`config.mk`:
```
export PLATFORM = asap7
export DESIGN_NAME = mem_seq
export DESIGN_NICKNAME = d
export VERILOG_FILES = /design/src/rtl/mem_seq.sv
export SDC_FILE = /design/constraint.sdc
export NUM_CORES = 1
export LEC_CHECK = 0
export BUFFER_PORTS_ARGS = -buffer_cell BUFx2_ASAP7_75t_R
export CORE_ASPECT_RATIO = 1.75
export CORE_UTILIZATION = 35
export CORNER = TC
export CTS_CLUSTER_SIZE = 24
export DETAILED_ROUTE_END_ITERATION = 12
export PLACE_DENSITY = 0.55
export SYNTH_ARGS = -nofsm -noshare
export SYNTH_HDL_FRONTEND = slang
export SYNTH_SLANG_ARGS = --single-unit
export TNS_END_PERCENT = 5
```
`constraint.sdc`:
```
# times in ps, capacitances in fF
create_clock -name clk -period 370 [get_ports clk]
set_input_delay 74 -clock clk [delete_from_list [all_inputs] [get_ports clk]]
set_output_delay 74 -clock clk [all_outputs]
set_load 2 [all_outputs]
```
`src/rtl/mem_seq.sv`:
```
// Memory-cycle sequencer in front of the 4Kx12 main RAM. It runs READ, WRITE,
// auto-index INDIRECT and ISZ cycles, with the increment done in hardware.
module mem_seq #(
    parameter int AW = 12,
    parameter int DW = 12
) (
    input  logic          clk,
    input  logic          rst_n,
    input  logic          req,
    input  logic [1:0]    op,
    input  logic [AW-1:0] addr,
    input  logic [DW-1:0] wdata,
    output logic          busy,
    output logic          done,
    output logic [DW-1:0] rdata,
    output logic          skip,
    output logic          ram_oe,
    output logic          ram_we,
    output logic [AW-1:0] ram_addr,
    output logic [DW-1:0] ram_dataI,
    input  logic [DW-1:0] ram_dataO,
    output logic [2:0]    dbg_state
);

    localparam logic [1:0] OP_READ  = 2'b00;
    localparam logic [1:0] OP_WRITE = 2'b01;
    localparam logic [1:0] OP_IND   = 2'b10;
    localparam logic [1:0] OP_ISZ   = 2'b11;

    typedef enum logic [2:0] {
        S_IDLE = 3'd0,
        S_RD   = 3'd1,
        S_WR   = 3'd2,
        S_WB   = 3'd3,
        S_DONE = 3'd4
    } state_t;

    state_t        r_state;
    logic [1:0]    r_op;
    logic [AW-1:0] r_addr;
    logic [DW-1:0] r_wdata;
    logic [DW-1:0] r_data;
    logic [DW-1:0] r_rdata;
    logic          r_skip;

    logic          w_auto;
    logic          w_rmw;
    logic [DW-1:0] w_inc;

    // Auto-index locations are 0o0010..0o0017: everything above bit 2 equals 1.
    assign w_auto = (r_addr[AW-1:3] == (AW-3)'(1));
    assign w_rmw  = (r_op == OP_ISZ) || ((r_op == OP_IND) && w_auto);
    assign w_inc  = ram_dataO + {{(DW-1){1'b0}}, 1'b1};

    always_ff @(posedge clk or negedge rst_n) begin
        if (!rst_n) begin
            r_state <= S_IDLE;
            r_op    <= OP_READ;
            r_addr  <= '0;
            r_wdata <= '0;
            r_data  <= '0;
            r_rdata <= '0;
            r_skip  <= 1'b0;
        end else begin
            case (r_state)
                S_IDLE: begin
                    if (req) begin
                        r_op    <= op;
                        r_addr  <= addr;
                        r_wdata <= wdata;
                        r_state <= (op == OP_WRITE) ? S_WR : S_RD;
                    end
                end
                S_RD: begin
                    if (w_rmw) begin
                        r_data  <= w_inc;
                        r_state <= S_WB;
                    end else begin
                        r_data  <= ram_dataO;
                        r_rdata <= ram_dataO;
                        r_skip  <= 1'b0;
                        r_state <= S_DONE;
                    end
                end
                S_WB: begin
                    // Result is published as the DONE state is entered so it
                    // holds steady until the next completion.
                    r_rdata <= r_data;
                    r_skip  <= (r_op == OP_ISZ) && (r_data == '0);
                    r_state <= S_DONE;
                end
                S_WR: begin
                    r_data  <= r_wdata;
                    r_rdata <= r_wdata;
                    r_skip  <= 1'b0;
                    r_state <= S_DONE;
                end
                S_DONE:  r_state <= S_IDLE;
                default: r_state <= S_IDLE;
            endcase
        end
    end

    // Strobes decode from the state register so async reset drops them at once.
    assign busy      = (r_state != S_IDLE);
    assign done      = (r_state == S_DONE);
    assign ram_oe    = (r_state == S_RD);
    assign ram_we    = (r_state == S_WR) || (r_state == S_WB);
    assign ram_addr  = r_addr;
    assign ram_dataI = (r_state == S_WB) ? r_data : r_wdata;
    assign rdata     = r_rdata;
    assign skip      = r_skip;
    assign dbg_state = r_state;

endmodule

```
==> flow_metrics.env, run 1 <==
export IMPL_status="completed"
export IMPL_drv_cap=0
export IMPL_avgSynthCellArea_um2=0.1381
export IMPL_ios=85
export IMPL_via_count=3451
export IMPL_cts_tree="done"
export IMPL_seq_power_share=0.371
export IMPL_powerDensity_nw_per_um2=17890
export IMPL_critPathMaxStageDelay_ps=84
export IMPL_start_util=0.3551
export IMPL_timing_hold_ws_ps=27.50
export IMPL_slew_headroom=0.2325
export IMPL_cts_buffer_depth=2
export IMPL_tns_ps=0
export IMPL_areaGrowthSynthToFinish_pct=26.27
export IMPL_drc=0
export IMPL_ys_warn_count=1
export IMPL_viasPerCell=5.889
export IMPL_grt_first_pass_wirelength_um=1694
export IMPL_postRouteAntennaNets=0
export IMPL_core_area_um2=130.6
export IMPL_critical_path_startpoint="dbg_state[2]$_DFFE_PN0P_"
export IMPL_clock_sinks=54
export IMPL_root_buffer="BUFx4"
export IMPL_gp_congestion=0.5762
export IMPL_synth_top_area_cell="DFFASRHQNx1"
export IMPL_required_ps=296
export IMPL_crit_chain="INVx1 -> OR3x2 -> AOI21x1 -> BUFx2"
export IMPL_synth_area_um2=46.39
export IMPL_ys_types=33
export IMPL_die_x_um=10.70
export IMPL_vdd_ir_drop_max_v=0.003081
export IMPL_worst_slack_ps=6.723
export IMPL_worstMarginPinSlew_ps=245.6
export IMPL_final_nets=514
export IMPL_min_period_ps=363.3
export IMPL_grt_overflow=0
export IMPL_portBuffers=84
export IMPL_hold_viol_final=0
export IMPL_dpl_hpwl_um=855.8
export IMPL_power_switching_mw=0.4389
export IMPL_yosysSeqAreaShare=0.4412
export IMPL_fmax_ghz=2.753
export IMPL_postRouteWirelength_um=1092
export IMPL_yosysTopAreaCellShare=0.4412
export IMPL_dp_slack_ps=57.19
export IMPL_p_comb_frac=0.538
export IMPL_worstHoldStart="wdata[0]"
export IMPL_worst_path_max_fanout=12
export IMPL_die_h_um=17.23
export IMPL_swShare=0.4188
export IMPL_grt_pass1_vias=3351
export IMPL_grt_start_max_net_pins=55
export IMPL_die_area_um2=184.4
export IMPL_drv_slew=0
export IMPL_netlist_top_cells_area="DFFASRHQNx1 (44%), AO21x1 (9.1%), NOR2x1 (5.5%)"
export IMPL_p_clk_frac=0.091
export IMPL_internal_power_mw=0.6092
export IMPL_h_tree_depth=2
export IMPL_cts_hold_fix_buffers=0
export IMPL_rows=56
export IMPL_p_leak_nw=38.70
export IMPL_clk_latency_ps=61
export IMPL_drive_above_1_share=0.3586
export IMPL_hp_class="input port to flop"
export IMPL_cp_start_kind="flop"
export IMPL_worstSetupPathType="flop to primary output"
export IMPL_cp_slowest_cell="DFFASRHQNx1"
export IMPL_cp_data_arrival_time_ps=289
export IMPL_fin_crit_sh=0.9818
export IMPL_reg2reg_from="ram_addr[8]$_DFFE_PN0P_"
export IMPL_grt_setup_unrepaired="false"
export IMPL_drtIter0Drc=67
export IMPL_dr_pass1_iters=4
export IMPL_cts_buffers_inserted=5
export IMPL_num_antenna_cells=0
export IMPL_finClkSkew_ps=4.890
export IMPL_crit_path_end_kind="primary output"
export IMPL_synth_cells=336
export IMPL_synth_seq_cells=54
export IMPL_track_usage=0.07361
export IMPL_path_clk_slew_ps=32
export IMPL_setup_violations=0
export IMPL_wire_per_inst_um=1.863
## flip-flops by register name, summed over array words and instances, names as in the netlist
| name | flops |
|---|---|
| r_op | 2 |
| ram_addr | 12 |
| skip | 1 |
| dbg_state | 3 |
| r_data | 12 |
| r_wdata | 12 |
| rdata | 12 |
## power groups by stage
stage	Sequential, mW	Combinational (mW)	Clock (mW)
2_1_floorplan	0.378	0.444	0
3_3_place_gp	0.397	0.552	0
3_5_place_dp	0.397	0.557	0
4_1_cts	0.390	0.561	0.0985
5_1_grt	0.396	0.593	0.102
6_report	0.389	0.564	0.0955
## cell usage after synthesis
master / count
AO21x1: 48
TIEHIx1: 1
AO22x1: 2
AND5x1: 3
BUFx6f: 4
XOR2x1: 4
OR3x1: 2
BUFx2: 11
AND5x2: 1
OAI22x1: 10
NAND2x2: 1
NAND2x1: 15
OR4x1: 1
XNOR2x2: 3
XOR2x2: 3
AND3x1: 18
AOI21x1: 15
NOR2x1: 29
DFFASRHQNx1: 54
AND4x1: 5
OR2x2: 12
BUFx3: 4
AO21x2: 4
INVx1: 43
AND2x2: 4
INVx3: 1
OA211x2: 12
OA21x2: 16
NAND3x1: 1
AND4x2: 3
AND3x2: 1
AO32x1: 2
INVx2: 3
## metrics by stage
step,util,instance area (um2),power [mW],instances
after global routing,0.4484,58.58,1.091,586
after global placement,0.4384,57.27,0.9490,575
final,0.4484,58.58,1.048,586
after floorplan,-,48.71,0.8218,389
after detailed placement,0.4384,57.27,0.9531,575
after CTS,0.4461,58.28,1.050,584
## worst paths after layout
| check | slack, ps | depth (start not counted) | end |
|---|---|---|---|
| max reg2reg | 66 | 6 | rdata[11]$_DFFE_PN0P_ |
| min | 28 | 2 | r_wdata[0]$_DFFE_PN0P_ |
| min reg2reg | 70 | 2 | rdata[2]$_DFFE_PN0P_ |
| max | 7 | 4 | ram_dataI[2] |
| min in group asynchronous | 59 | 1 | rdata[8]$_DFFE_PN0P_ |
| max in group asynchronous | 262 | 1 | ram_addr[0]$_DFFE_PN0P_ |
## cells by family (layout without fill, tap and decap cells)
family / Yosys count / in the layout / synth area share
xor gates and xnor gates: 10 / 10 / 0.03583
other: 1 / 54 / 0.0009428
buffers and inverters: 66 / 151 / 0.08328
AOI/OAI and AO/OA: 109 / 109 / 0.2445
and+or+nand+nor: 96 / 96 / 0.1942
DFF: 54 / 54 / 0.4412
## critical path: cells and delay by family, from the launching register on
family	cells	cell delay, ps
and+or+nand+nor	1	65
DFF	1	84
buffers and inverters	2	52
AOI/OAI and AO/OA	1	21
## final cells by class
cell class              count  area (um2)
multi-input cells         215       22.03
fillers                   728       72.05
repair buffers             96       7.407
flip-flops and latches     54       20.47
well taps                 112       3.266
clock inverters             2      0.2041
tie cells                  54       2.362
inverters                  47       2.158
clock buffers               6      0.6853
## cell usage in the layout, fill, tap and decap left out, drive strengths merged, types with 7 or more instances in the layout
cell type  count
OA21          16
DFFASRHQN     54
AND4           8
OAI22         10
OR2           12
AND3          19
AO21          52
TIEHI         54
NAND2         16
AOI21         15
OA211         12
XOR2           7
BUF          102
INV           49
NOR2          29
## routing by layer
layer	vias to the layer above	GRT usage	wire length [um]
M5	0	0.02466	45
M1	1342	-	-
M7	-	0	0
M2	1896	0.1359	363
M4	43	0.02462	73
M6	0	0	0
M3	170	0.1692	610
## repair_timing
item | 4_1_cts | 5_1_grt
setup buffers | 1 | 2
cloned | 0 | 0
endpoints found under the hold margin | 0 | 0
gates resized for setup | 2 | 3
endpoints found under the setup margin | 13 | 10
Note: power is estimated with default switching activity, not from simulation.
==> inputs of run 2 (changes only) <==
GPL_TIMING_DRIVEN = 1   (was unset)
MAX_ROUTING_LAYER = M5   (was unset)
==> run 2 against run 1 <==
Core utilization is 0.078 points lower. Sequential share of layout area is 0.061 points higher. Worst setup slack better by 3.1 ps. Die area stayed put. Flip-flop and latch count stayed put.
==> flow_metrics.env, run 2 (synthesized netlist as in run 1, its figures left out) <==
export IMPL_status="completed"
export IMPL_hold_viol_final=0
export IMPL_worstSetupPathType="flop to primary output"
export IMPL_clock_sinks=54
export IMPL_root_buffer="BUFx4"
export IMPL_grt_pass1_vias=3340
export IMPL_postRouteWirelength_um=1084
export IMPL_final_nets=514
export IMPL_crit_family="flip-flops"
export IMPL_postRouteAntennaNets=0
export IMPL_hp_class="input port to flop"
export IMPL_tns_ps=0
export IMPL_cp_data_arrival_time_ps=286
export IMPL_grt_busiest_layer="M3"
export IMPL_crit_cells=4
export IMPL_track_usage=0.09555
export IMPL_core_area_um2=130.6
export IMPL_h_tree_depth=2
export IMPL_slew_headroom=0.2324
export IMPL_drt_m2_wl_um=369
export IMPL_areaGrowthSynthToFinish_pct=26.05
export IMPL_viasPerCell=5.812
export IMPL_min_period_ps=360.2
export IMPL_drv_cap=0
export IMPL_grt_use_m4=0.02193
export IMPL_cp_slowest_cell="DFFASRHQNx1"
export IMPL_rows=56
export IMPL_critPathMaxStageDelay_ps=83
export IMPL_dr_pass1_iters=2
export IMPL_cts_buffer_depth=2
export IMPL_crit_path_end_kind="primary output"
export IMPL_powerDensity_nw_per_um2=17930
export IMPL_grt_start_max_net_pins=55
export IMPL_num_antenna_cells=0
export IMPL_via_count=3400
export IMPL_vdd_ir_drop_max_v=0.002968
export IMPL_grt_first_pass_wirelength_um=1696
export IMPL_p_leak_nw=38.54
export IMPL_portBuffers=84
export IMPL_reg2reg_depth=6
export IMPL_seq_area_um2=20.47
export IMPL_fmax_ghz=2.776
export IMPL_drc=0
export IMPL_fillers=734
export IMPL_multi_input_area_um2=22.03
export IMPL_cts_buffers_inserted=5
export IMPL_path_clk_slew_ps=29
export IMPL_grt_setup_unrepaired="false"
export IMPL_layout_common_cells="BUFx2 (84), DFFASRHQNx1 (54), TIEHIx1 (54)"
export IMPL_wl_m3_um=599
export IMPL_worstMarginPinSlew_ps=245.6
export IMPL_die_h_um=17.23
export IMPL_gp_congestion=0.5959
export IMPL_clk_latency_ps=59
export IMPL_timing_hold_ws_ps=29.99
export IMPL_die_x_um=10.70
export IMPL_die_area_um2=184.4
export IMPL_dpl_hpwl_um=853.7
export IMPL_required_ps=296
export IMPL_grt_util_m2=0.1391
export IMPL_wire_per_inst_um=1.853
export IMPL_start_util=0.3551
export IMPL_m3_usage=0.1666
export IMPL_worst_path_max_fanout=12
export IMPL_m4RoutedLength_um=69
export IMPL_setup_violations=0
export IMPL_cp_start_kind="flop"
export IMPL_cts_hold_fix_buffers=0
export IMPL_crit_chain="INVx1 -> OR3x2 -> AOI21x1 -> BUFx2"
export IMPL_drtIter0Drc=55
export IMPL_whs_path_depth=2
export IMPL_grt_overflow=0
export IMPL_layout_commonest_cell="BUFx2"
export IMPL_cts_tree="done"
export IMPL_drv_slew=0
export IMPL_drive_above_1_share=0.3573
export IMPL_critPathBufInv=2
export IMPL_ios=85
export IMPL_finClkSkew_ps=4.184
export IMPL_fin_crit_sh=0.9736
-- run 2: layout make-up --
| class | instances | share of cell area |
|---|---|---|
| Clock buffer | 7 | 0.01571 |
| Timing Repair Buffer | 96 | 0.1247 |
| Tap cell | 112 | 0.05585 |
| Tie cell | 54 | 0.04039 |
| Multi-Input combinational cell | 215 | 0.3767 |
| Sequential cell | 54 | 0.3500 |
| Inverter | 47 | 0.03665 |
-- run 2: layer usage --
metal / part of all wire / up-vias
M7: 0 / -
M6: 0 / 0
M5: 0.042 / 0
M4: 0.064 / 47
M3: 0.55 / 164
M2: 0.34 / 1848
M1: - / 1341
-- run 2: timing repair --
item,in CTS,in global routing
endpoints found under the setup margin,12,8
setup buffers,1,2
gates resized for setup,2,0
pin swaps,0,0
-- run 2: final timing paths --
path / start / end / slack [ps]
worst max-delay path: dbg_state[2]$_DFFE_PN0P_ / ram_dataI[9] / 10
worst min-delay path: wdata[0] / r_wdata[0]$_DFFE_PN0P_ / 30
max in group asynchronous: rst_n / r_data[9]$_DFFE_PN0P_ / 261
worst max register to register: ram_addr[8]$_DFFE_PN0P_ / rdata[6]$_DFFE_PN0P_ / 64
min in group asynchronous: rst_n / rdata[0]$_DFFE_PN0P_ / 58
worst min register to register: rdata[7]$_DFFE_PN0P_ / rdata[7]$_DFFE_PN0P_ / 71
-- run 2: stage by stage --
step	worst slack (ps)	cells	instance area, um2	power [mW]	utilization
2_1_floorplan	63.18	389	48.71	0.8218	-
3_3_place_gp	62.21	575	57.27	0.9490	0.4384
3_5_place_dp	57.89	575	57.27	0.9527	0.4384
4_1_cts	9.096	583	58.31	1.054	0.4463
5_1_grt	0.4238	585	58.48	1.093	0.4477
6_report	9.775	585	58.48	1.048	0.4477
-- run 2: worst reg2reg max path, delay by kind of cell, from the launching register on --
family / cells / stage delay [ps]
compound gates: 3 / 137
flops: 1 / 72
simple gates: 2 / 59
buf+inv: 1 / 35
-- run 2: where the power goes --
part	internal, mW	switching [mW]	leakage (nW)
clock	0.0473	0.0527	1.21
sequential	0.293	0.0959	9.39
combinational	0.276	0.283	27.9
total	0.617	0.432	38.5
==> inputs of run 3 (changes only) <==
BUFFER_PORTS_ARGS = -buffer_cell BUFx4_ASAP7_75t_R   (was -buffer_cell BUFx2_ASAP7_75t_R)
SETUP_SLACK_MARGIN = 2.0   (was unset)
==> run 3 against run 2 <==
Sequential power is essentially flat. Maximum frequency shrank 0.75%. Global-route usage grew 0.20 points. Register-to-register slack is essentially flat. Hold slack lost 0.59 ps. Core utilization grew 1.9 points. Cell count grew 0.17%. Non-clock buffer count shrank 1. Total power grew 4.2%. Sequential share of layout area shrank 1.4 points. First-iteration DRC count grew 7.3%. Flip-flop and latch count is the same. Critical path type unchanged. Highest routed layer unchanged.
==> flow_metrics.env, run 3 (synthesized netlist as in run 1, its figures left out) <==
export IMPL_swShare=0.4029
export IMPL_worstSetupPathType="flop to primary output"
export IMPL_internal_power_mw=0.6521
export IMPL_power_switching_mw=0.4401
export IMPL_grt_overflow=0
export IMPL_num_antenna_cells=0
export IMPL_cp_start_kind="flop"
export IMPL_die_h_um=17.23
export IMPL_portBuffers=84
export IMPL_cts_hold_fix_buffers=0
export IMPL_setup_violations=0
export IMPL_ios=85
export IMPL_layout_common_cells="BUFx4 (89), DFFASRHQNx1 (54), TIEHIx1 (54)"
export IMPL_seq_power_share=0.357
export IMPL_vdd_ir_drop_max_v=0.003862
export IMPL_layout_commonest_cell="BUFx4"
export IMPL_critical_path_startpoint="dbg_state[2]$_DFFE_PN0P_"
export IMPL_powerDensity_nw_per_um2=17930
export IMPL_die_area_um2=184.4
export IMPL_fmax_ghz=2.755
export IMPL_p_leak_nw=42.97
export IMPL_start_util=0.3551
export IMPL_rows=56
export IMPL_dr_pass1_iters=4
export IMPL_root_buffer="BUFx4"
export IMPL_areaGrowthSynthToFinish_pct=31.30
export IMPL_viasPerCell=5.877
export IMPL_hold_viol_final=0
export IMPL_postRouteWirelength_um=1123
export IMPL_p_comb_frac=0.555
export IMPL_via_count=3444
export IMPL_cts_buffer_depth=2
export IMPL_worstMarginPinSlew_ps=140.7
export IMPL_drv_cap=0
export IMPL_path_clk_slew_ps=32
export IMPL_worst_path_max_fanout=6
export IMPL_grt_start_max_net_pins=55
export IMPL_wire_per_inst_um=1.916
export IMPL_final_nets=514
export IMPL_gp_congestion=0.5991
export IMPL_postRouteAntennaNets=0
export IMPL_finClkSkew_ps=4.619
export IMPL_cts_buffers_inserted=5
export IMPL_status="completed"
export IMPL_min_period_ps=363.0
export IMPL_fin_crit_sh=0.9810
export IMPL_required_ps=296
export IMPL_grt_first_pass_wirelength_um=1719
export IMPL_crit_path_end_kind="primary output"
export IMPL_cp_data_arrival_time_ps=289
export IMPL_die_x_um=10.70
export IMPL_tns_ps=0
export IMPL_cts_tree="done"
export IMPL_timing_hold_ws_ps=29.40
export IMPL_core_area_um2=130.6
export IMPL_dpl_hpwl_um=869.5
export IMPL_reg2reg_from="ram_addr[7]$_DFFE_PN0P_"
export IMPL_drc=0
export IMPL_p_clk_frac=0.088
export IMPL_clock_sinks=54
export IMPL_drtIter0Drc=59
export IMPL_h_tree_depth=2
export IMPL_slew_headroom=0.5602
export IMPL_track_usage=0.09756
export IMPL_grt_setup_unrepaired="true"
export IMPL_drv_slew=0
export IMPL_drive_above_1_share=0.3565
export IMPL_clk_latency_ps=60
export IMPL_hp_class="input port to async pin"
export IMPL_grt_pass1_vias=3319
-- run 3: layout make-up --
cell class / count / area [um2]
Fill cell: 732 / 69.72
Multi-Input combinational cell: 216 / 22.12
Sequential cell: 54 / 20.47
Inverter: 47 / 2.158
Tap cell: 112 / 3.266
Timing Repair Buffer: 95 / 9.652
Clock inverter: 2 / 0.2041
Tie cell: 54 / 2.362
Clock buffer: 6 / 0.6853
-- run 3: per-stage QoR --
stage                     setup WS (ps)  instances  cell area, um2    util  power, mW
final                             7.036        586           60.92  0.4663      1.092
after global routing             0.3844        586           60.92  0.4663      1.135
after CTS                         3.531        584           60.71  0.4647      1.096
after detailed placement          53.50        575           59.72  0.4571     0.9994
after global placement            58.14        575           59.72  0.4571     0.9944
after floorplan                   63.18        389           48.71       -     0.8218
-- run 3: critical path: stages, from the launching register on --
cell	delay (ps)
DFFASRHQNx1	83
INVx1	31
OR3x1	63
AOI21x1	21
BUFx4	29
-- run 3: routing by layer --
layer | GRT usage | vias to the layer above | routed length (um)
M7 | - | - | 0
M6 | - | 0 | 0
M5 | 0.02576 | 0 | 47
M4 | 0.02283 | 45 | 69
M3 | 0.1708 | 168 | 632
M2 | 0.1409 | 1886 | 373
M1 | - | 1345 | -
-- run 3: timing repair --
action / 4_1_cts / 5_1_grt
pin swaps: 0 / 1
endpoints found under the setup margin: 12 / 12
setup buffers: 1 / 1
gates resized for setup: 1 / 2
cloned: 0 / 1
-- run 3: power groups by stage --
stage,Clock [mW],Sequential (mW),Combinational [mW]
2_1_floorplan,0,0.378,0.444
3_3_place_gp,0,0.396,0.598
3_5_place_dp,0,0.397,0.603
4_1_cts,0.0991,0.390,0.607
5_1_grt,0.102,0.396,0.636
6_report,0.0964,0.390,0.606
-- run 3: final timing paths --
check | end | slack (ps) | depth (start not counted)
setup / recovery | ram_dataI[0] | 7 | 4
hold / removal | rdata[0]$_DFFE_PN0P_ | 29 | 1
setup reg to reg | rdata[6]$_DFFE_PN0P_ | 63 | 6
hold reg to reg | rdata[5]$_DFFE_PN0P_ | 70 | 2
max in group asynchronous | r_data[2]$_DFFE_PN0P_ | 298 | 1
min in group clk | ram_addr[4]$_DFFE_PN0P_ | 36 | 2
